<file path="src/rtl/serial_subtractor.sv">
// Digit-serial subtractor: diff = a - b - bin over WIDTH bits, DIGIT bits per clock,
// with a registered borrow chain, valid/ready handshakes, unsigned borrow and signed overflow flags.
module serial_subtractor #(
  parameter int WIDTH = 8,
  parameter int DIGIT = 1
) (
  input  logic             clk,
  input  logic             rst_n,
  input  logic             in_valid,
  output logic             in_ready,
  input  logic [WIDTH-1:0] a,
  input  logic [WIDTH-1:0] b,
  input  logic             bin,
  output logic             out_valid,
  input  logic             out_ready,
  output logic [WIDTH-1:0] diff,
  output logic             bout,
  output logic             ovf,
  output logic             busy
);

  localparam int N  = WIDTH / DIGIT;
  localparam int CW = (N > 1) ? $clog2(N) : 1;
  localparam logic [CW-1:0] LAST = CW'(N - 1);

  generate
    if ((WIDTH < 2) || (DIGIT < 1) || (DIGIT > WIDTH) || ((WIDTH % DIGIT) != 0)) begin : g_bad_params
      $error("serial_subtractor: WIDTH must be >= 2 and a multiple of DIGIT, 1 <= DIGIT <= WIDTH");
    end
  endgenerate

  typedef enum logic [1:0] {
    IDLE = 2'd0,
    CALC = 2'd1,
    DONE = 2'd2
  } state_e;

  state_e             state_q, state_d;
  logic [WIDTH-1:0]   a_q, a_d;
  logic [WIDTH-1:0]   b_q, b_d;
  logic [WIDTH-1:0]   res_q, res_d;
  logic [WIDTH-1:0]   diff_q, diff_d;
  logic               borrow_q, borrow_d;
  logic               bout_q, bout_d;
  logic               ovf_q, ovf_d;
  logic [CW-1:0]      cnt_q, cnt_d;
  logic [DIGIT:0]     sub_s;

  // State register
  always_ff @(posedge clk or negedge rst_n) begin
    if (!rst_n) begin
      state_q <= IDLE;
    end else begin
      state_q <= state_d;
    end
  end

  // Next-state decode
  always_comb begin
    state_d = state_q;
    case (state_q)
      IDLE: begin
        if (in_valid) begin
          state_d = CALC;
        end else begin
          state_d = IDLE;
        end
      end
      CALC: begin
        if (cnt_q == LAST) begin
          state_d = DONE;
        end else begin
          state_d = CALC;
        end
      end
      DONE: begin
        if (out_ready) begin
          state_d = IDLE;
        end else begin
          state_d = DONE;
        end
      end
      default: state_d = IDLE;
    endcase
  end

  // Handshake and status outputs decoded from the state register only
  always_comb begin
    in_ready  = 1'b0;
    out_valid = 1'b0;
    busy      = 1'b0;
    case (state_q)
      IDLE:    in_ready  = 1'b1;
      CALC:    busy      = 1'b1;
      DONE:    out_valid = 1'b1;
      default: in_ready  = 1'b0;
    endcase
  end

  // One digit slice: low DIGIT bits of each operand minus the carried borrow
  always_comb begin
    sub_s = {1'b0, a_q[DIGIT-1:0]} - {1'b0, b_q[DIGIT-1:0]} - {{DIGIT{1'b0}}, borrow_q};
  end

  // Datapath next-state: operand latch, slice accumulation, result publish on the last step
  always_comb begin
    a_d      = a_q;
    b_d      = b_q;
    res_d    = res_q;
    diff_d   = diff_q;
    borrow_d = borrow_q;
    bout_d   = bout_q;
    ovf_d    = ovf_q;
    cnt_d    = cnt_q;
    case (state_q)
      IDLE: begin
        if (in_valid) begin
          a_d      = a;
          b_d      = b;
          borrow_d = bin;
          res_d    = '0;
          cnt_d    = '0;
        end else begin
          cnt_d    = cnt_q;
        end
      end
      CALC: begin
        res_d[int'(cnt_q)*DIGIT +: DIGIT] = sub_s[DIGIT-1:0];
        a_d      = a_q >> DIGIT;
        b_d      = b_q >> DIGIT;
        borrow_d = sub_s[DIGIT];
        cnt_d    = cnt_q + CW'(1);
        if (cnt_q == LAST) begin
          // The MSB's borrow-in is recoverable as a ^ b ^ diff at that bit.
          diff_d = res_d;
          bout_d = sub_s[DIGIT];
          ovf_d  = a_q[DIGIT-1] ^ b_q[DIGIT-1] ^ sub_s[DIGIT-1] ^ sub_s[DIGIT];
        end else begin
          diff_d = diff_q;
        end
      end
      DONE: begin
        cnt_d = cnt_q;
      end
      default: begin
        cnt_d = '0;
      end
    endcase
  end

  // Datapath registers
  always_ff @(posedge clk or negedge rst_n) begin
    if (!rst_n) begin
      a_q      <= '0;
      b_q      <= '0;
      res_q    <= '0;
      diff_q   <= '0;
      borrow_q <= 1'b0;
      bout_q   <= 1'b0;
      ovf_q    <= 1'b0;
      cnt_q    <= '0;
    end else begin
      a_q      <= a_d;
      b_q      <= b_d;
      res_q    <= res_d;
      diff_q   <= diff_d;
      borrow_q <= borrow_d;
      bout_q   <= bout_d;
      ovf_q    <= ovf_d;
      cnt_q    <= cnt_d;
    end
  end

  assign diff = diff_q;
  assign bout = bout_q;
  assign ovf  = ovf_q;

endmodule

</file>
<file path="config.mk">
export PLATFORM = ihp-sg13g2
export DESIGN_NAME = serial_subtractor
export DESIGN_NICKNAME = d
export VERILOG_FILES = /design/src/rtl/serial_subtractor.sv
export SDC_FILE = /design/constraint.sdc
export NUM_CORES = 1
export LEC_CHECK = 0
export CORE_ASPECT_RATIO = 0.6
export CORE_MARGIN = 25
export CORE_UTILIZATION = 28
export DETAILED_ROUTE_END_ITERATION = 10
export DONT_BUFFER_PORTS = 1
export PLACE_DENSITY_LB_ADDON = 0.15
export RECOVER_POWER = 100
export SYNTH_ARGS = -nofsm -noshare
export SYNTH_HDL_FRONTEND = slang
export SYNTH_SLANG_ARGS = --single-unit
</file>
<file path="constraint.sdc">
create_clock -name clk -period 2.2 [get_ports clk]
set_clock_uncertainty 0.05 [all_clocks]
set_input_delay 0.11 -clock clk [delete_from_list [all_inputs] [get_ports clk]]
set_output_delay 0.11 -clock clk [all_outputs]
set_load 0.005 [all_outputs]
</file>
==> flow_metrics.py, run 1 <==
metrics = {
    "run_status": {
        "run_status": "complete, but fails checks",
        "violations": "negative hold slack",
    },
    "setup_path": {
        "max_stage_delay_ps": 440,
        "reg2reg_slack_ps": 620,
        "crit_path_top_delay_cell": "nor3_1",
        "cp-endpoint": "diff[4]",
        "crit_type": "flip-flop to flip-flop",
        "crit_chain": "nand2b_1, nor3_1, buf_1, nand3_1, o21ai_1",
        "crit_fanout": 8,
        "crit_start": "state_q[0]",
        "critPathRequiredTime_ps": 2190,
        "rr_worst_depth": 5,
        "r2r-start": "state_q[0]",
        "crit_arrival_ps": 1570,
        "critPathCaptureType": "flip-flop",
        "r2r-end": "diff[4]",
        "worst_setup_path_start_kind": "flip-flop",
    },
    "timing": {
        "drv_fanout": 0,
        "fin_crit_sh": 0.717,
        "timing.slew.headroom": 0.816,
        "slew_violations": 0,
        "max_freq_ghz": 0.634,
        "rsz0062_at_grt": "no",
        "tns_ps": 0,
        "fin_ws_ps": 624,
        "fin_crit_ps": 1580,
        "hold_viol": 27,
        "timing.hold.ws_ps": -8.17,
        "worst_pin_slew_ps": 461,
        "setup_viol": 0,
    },
    "finish": {
        "ff_latch_area_sq_mm": 0.00191,
        "diodes": 0,
        "drive_gt1_frac": 0.0588,
        "multi_input_area_sq_mm": 0.00135,
        "final_nets": 209,
        "fill_cells": 780,
        "syn2layout_area_growth_pct": 5.26,
        "mostFrequentLayoutCell": "dfrbpq_1",
        "final_cell_mix": "39 x dfrbpq_1, 30 x mux2_1, 26 x o21ai_1",
        "design_area_sq_mm": 0.00363,
    },
    "routing": {
        "viasPerCell": 6.58,
        "drt-initial-drc-count": 36,
        "first_pass_iters": 4,
        "drt-metal2-wl_mm": 3.03,
        "drc_errors": 0,
        "postRouteAntennaNets": 0,
        "dr_wl_metal3_mm": 2.97,
        "vias": 1231,
        "wirelength_mm": 6.04,
        "wl_per_cell_um": 32.3,
        "route.metal4.wl_um": 32,
    },
    "floorplanning": {
        "die_x_um": 193,
        "tapCellCount": 0,
        "start_util": 0.291,
        "core_sq_mm": 0.0119,
        "die_h_um": 136,
        "rows": 22,
        "ios": 34,
        "die_area_sq_mm": 0.0263,
    },
    "placement": {
        "placed_cell_area_sq_mm": 0.00340,
        "dp_hpwl_mm": 4.54,
        "pre_cts_ws_ps": 911,
        "gp_congestion": 0.486,
        "io_buffer_count": 0,
    },
    "synth": {
        "syn_nets": 196,
        "postSynthRegisterBits": 39,
        "syn_area_sq_mm": 0.00345,
        "ys_warn_count": 1,
        "synth_area_leaders": "dfrbpq_1 55%, mux2_1 16%, o21ai_1 6.8%, nand2_1 2.7%, buf_8 2.1%",
        "ys_seq_area_frac": 0.554,
        "netlist.area_leader.share": 0.554,
        "syn_inst": 175,
        "synth_cell_types": 26,
        "synth-main-ff-cell": "dfrbpq_1",
        "syn_avg_cell_area_sq_um": 19.7,
        "yosysTopAreaCell": "dfrbpq_1",
    },
    "clock_network": {
        "clkSlewWorstSetupHoldPaths_ps": 30,
        "postCtsSetupBuffers": 0,
        "insertion_delay_ps": 170,
        "clockRootBuffer": "buf_8",
        "cts-resized-gates": 0,
        "clockBufferDepth": 2,
        "cts_tree": "done",
        "cts_made_buffers": 9,
        "cts-htree-levels": 3,
        "cts.sinks": 39,
    },
    "global_routing": {
        "grt_antenna_before_repair": 0,
        "grt_usage": 0.0331,
        "grt_pass1_wl_mm": 9.09,
        "grt_pass1_vias": 1316,
        "grt_max_degree": 40,
        "overflow": 0,
    },
    "power": {
        "power_uw": 2840,
        "leakagePower_uw": 0.532,
        "cellPowerDensity_mw_per_mm2": 783,
        "vdd_ir_drop_max_uv": 7150,
    },
    "hold_path": {
        "hp-class": "primary input to async pin",
    },
    "job": {
        "maxCapViolCount": 0,
    },
}
what timing repair did:
item | 4_1_cts | 5_1_grt
endpoints found under the hold margin | 1 | 0
setup endpoints to repair | 0 | 0
hold buffers | 2 | 0
synthesized netlist by cell type (all sizes together), types with 2 or more instances:
| cell | number |
|---|---|
| a21oi | 5 |
| a22oi | 3 |
| and2 | 5 |
| buf | 9 |
| dfrbpq | 39 |
| inv | 9 |
| mux2 | 30 |
| nand2 | 14 |
| nand2b | 3 |
| nand3 | 5 |
| nand3b | 3 |
| nand4 | 2 |
| nor2 | 9 |
| nor2b | 6 |
| o21ai | 26 |
| xnor2 | 3 |
registers in the layout, indices dropped and copies added, names as in the netlist:
name      cells
a_q           8
b_q           8
diff          8
res_q         7
cnt_q         3
state_q       2
borrow_q      1
bout          1
ovf           1
metrics by stage:
stage / cells / util / hold WS (ps)
5_1_grt: 187 / 0.306 / 2.72
4_1_cts: 187 / 0.308 / 1.69
2_1_floorplan: 175 / - / 157
3_5_place_dp: 175 / 0.287 / 179
3_3_place_gp: 175 / 0.287 / 181
6_report: 187 / 0.306 / -8.17
where the power goes:
group          internal [uW]  total [uW]  switching (uW)
Sequential              1390        1530             142
Clock                    301         484             183
Combinational            444         832             388
area by class of cell:
class	instances	area share
inverters	9	0.0150
clock buffers	9	0.0585
flip-flops and latches	39	0.526
clock inverters	1	0.00150
repair buffers	11	0.0270
multi-input cells	118	0.372
cell families after synthesis:
kind of cell              synth area share
AOI/OAI and AO/OA                   0.0952
xor gates and xnor gates            0.0126
buffers and inverters               0.0500
DFF                                  0.554
muxes                                0.158
and+or+nand+nor                      0.130
per-layer routing:
layer | global-route usage | vias to the layer above | part of all wire
Metal1 | - | 662 | -
Metal2 | 0.0738 | 560 | 0.50
Metal3 | 0.0601 | 9 | 0.49
Metal4 | 0 | 0 | 0.0053
Metal5 | 0 | - | 0
worst min path at each step:
stage,endpoint,slack (ps),depth (start not counted)
floorplan,a_q[0],160,0
global placement,b_q[4],180,0
detailed placement,b_q[4],180,0
CTS,b_q[5],2,0
global route,b_q[5],3,0
finish,state_q[0],-8,0
worst max-delay path: cells and delay by family (launching register included):
kind / cells / cell delay [ps]
and+or+nand+nor: 3 / 820
buffers and inverters: 1 / 260
DFF: 1 / 250
AOI/OAI and AO/OA: 1 / 50
(Power assumes the default switching activity.)
==> inputs of run 2 (changes only) <==
Clock period 2.2 ns to 1.34 ns, I/O delays scaled along.
==> flow_metrics.py, run 2 (synthesis gave the netlist of run 1 again) <==
metrics = {
    "floorplanning": {
        "start_util": 0.291,
        "ios": 34,
        "tapCellCount": 0,
        "core_sq_mm": 0.0119,
        "rows": 22,
        "die_area_sq_mm": 0.0263,
        "die_h_um": 136,
        "die_x_um": 193,
    },
    "global_routing": {
        "grt_pass1_wl_mm": 9.75,
        "overflow": 0,
        "grt_max_degree": 40,
        "top_usage_layer": "Metal2",
        "grt_util_metal3": 0.0586,
        "use_metal2": 0.0839,
        "grt_pass1_vias": 1372,
        "grt_usage": 0.0349,
        "use_metal4": 0,
        "grt_antenna_before_repair": 0,
    },
    "routing": {
        "postRouteAntennaNets": 0,
        "dr_wl_metal3_mm": 3.03,
        "route.metal4.wl_um": 3,
        "wirelength_mm": 6.33,
        "drc_errors": 0,
        "drt-initial-drc-count": 53,
        "wl_per_cell_um": 33.1,
        "first_pass_iters": 2,
        "vias": 1243,
        "viasPerCell": 6.51,
        "drt-metal2-wl_mm": 3.30,
    },
    "timing": {
        "fin_crit_sh": 0.913,
        "setup_viol": 0,
        "slew_violations": 0,
        "timing.slew.headroom": 0.759,
        "tns_ps": 0,
        "rsz0062_at_grt": "no",
        "worst_pin_slew_ps": 604,
        "max_freq_ghz": 0.818,
        "drv_fanout": 2,
        "hold_viol": 0,
        "fin_crit_ps": 1220,
    },
    "setup_path": {
        "worst_setup_path_start_kind": "flip-flop",
        "crit_fanout": 8,
        "crit_type": "flip-flop to flip-flop",
        "critPathCaptureType": "flip-flop",
        "crit_arrival_ps": 1220,
        "critPathRequiredTime_ps": 1340,
    },
    "hold_path": {
        "hp-class": "primary input to flip-flop",
    },
    "clock_network": {
        "insertion_delay_ps": 170,
        "clockRootBuffer": "buf_8",
        "clockBufferDepth": 2,
        "cts-htree-levels": 3,
        "cts.sinks": 39,
        "clkSlewWorstSetupHoldPaths_ps": 30,
        "cts_tree": "done",
        "cts_made_buffers": 9,
    },
    "power": {
        "cellPowerDensity_mw_per_mm2": 1290,
        "power_uw": 4780,
        "vdd_ir_drop_max_uv": 11900,
        "leakagePower_uw": 0.529,
    },
    "run_status": {
        "violations": "max-fanout violations",
        "run_status": "complete, but fails checks",
    },
    "placement": {
        "gp_congestion": 0.491,
        "io_buffer_count": 0,
        "dp_hpwl_mm": 4.76,
    },
    "finish": {
        "mostFrequentLayoutCell": "dfrbpq_1",
        "drive_gt1_frac": 0.0890,
        "final_nets": 213,
        "diodes": 0,
        "final_cell_mix": "39 x dfrbpq_1, 30 x mux2_1, 26 x o21ai_1",
        "syn2layout_area_growth_pct": 7.47,
    },
    "job": {
        "maxCapViolCount": 0,
    },
}
## run 2: path summary, 6_finish.rpt
kind	start	endpoint	slack, ps	depth (start not counted)
max in group asynchronous	rst_n	a_q[3]	340	1
worst min register to register	res_q[5]	res_q[5]	240	2
worst max register to register	state_q[0]	ovf	120	5
min in group asynchronous	rst_n	b_q[0]	840	1
worst max-delay path	state_q[0]	ovf	120	5
worst min-delay path	b[7]	b_q[7]	9	2
## run 2: timing repair
action / 4_1_cts / 5_1_grt
resized for setup: 0 / 1
setup buffers: 0 / 0
hold buffers: 1 / 2
endpoints found under the setup margin: 0 / 1
hold endpoints to repair: 40 / 20
## run 2: per-stage QoR
stage / instances / instance area (sq um) / util / setup slack (ps) / hold WS (ps)
floorplan: 175 / 3450 / - / 303 / 114
global placement: 178 / 3460 / 0.292 / 156 / 138
detailed placement: 178 / 3460 / 0.292 / 130 / 137
CTS: 189 / 3690 / 0.311 / 129 / -44.9
global route: 191 / 3710 / 0.313 / 31.9 / 24.1
finish: 191 / 3710 / 0.313 / 117 / 9.00
## run 2: metal layers
| layer | up-vias | part of all wire |
|---|---|---|
| Metal1 | 669 | - |
| Metal3 | 2 | 0.48 |
| Metal2 | 572 | 0.52 |
| Metal5 | - | 0 |
| Metal4 | 0 | 0.00047 |
## run 2: layout make-up
cell class | instances | area [sq um]
fillers | 773 | 8150
flip-flops and latches | 39 | 1910
multi-input cells | 118 | 1370
clock buffers | 9 | 212
repair buffers | 15 | 154
inverters | 9 | 54.4
clock inverters | 1 | 5.44
## run 2: power breakdown
part / internal [uW] / switching, uW / total [uW]
Clock: 495 / 309 / 804
Sequential: 2270 / 225 / 2500
Combinational: 783 / 694 / 1480
## run 2: worst max-delay path, cell delays in order (launching register included)
cell and delay, ps:
dfrbpq_1 270, nand2b_2 170, nor3_2 280, buf_1 220, nor2_1 60, a21oi_1 60
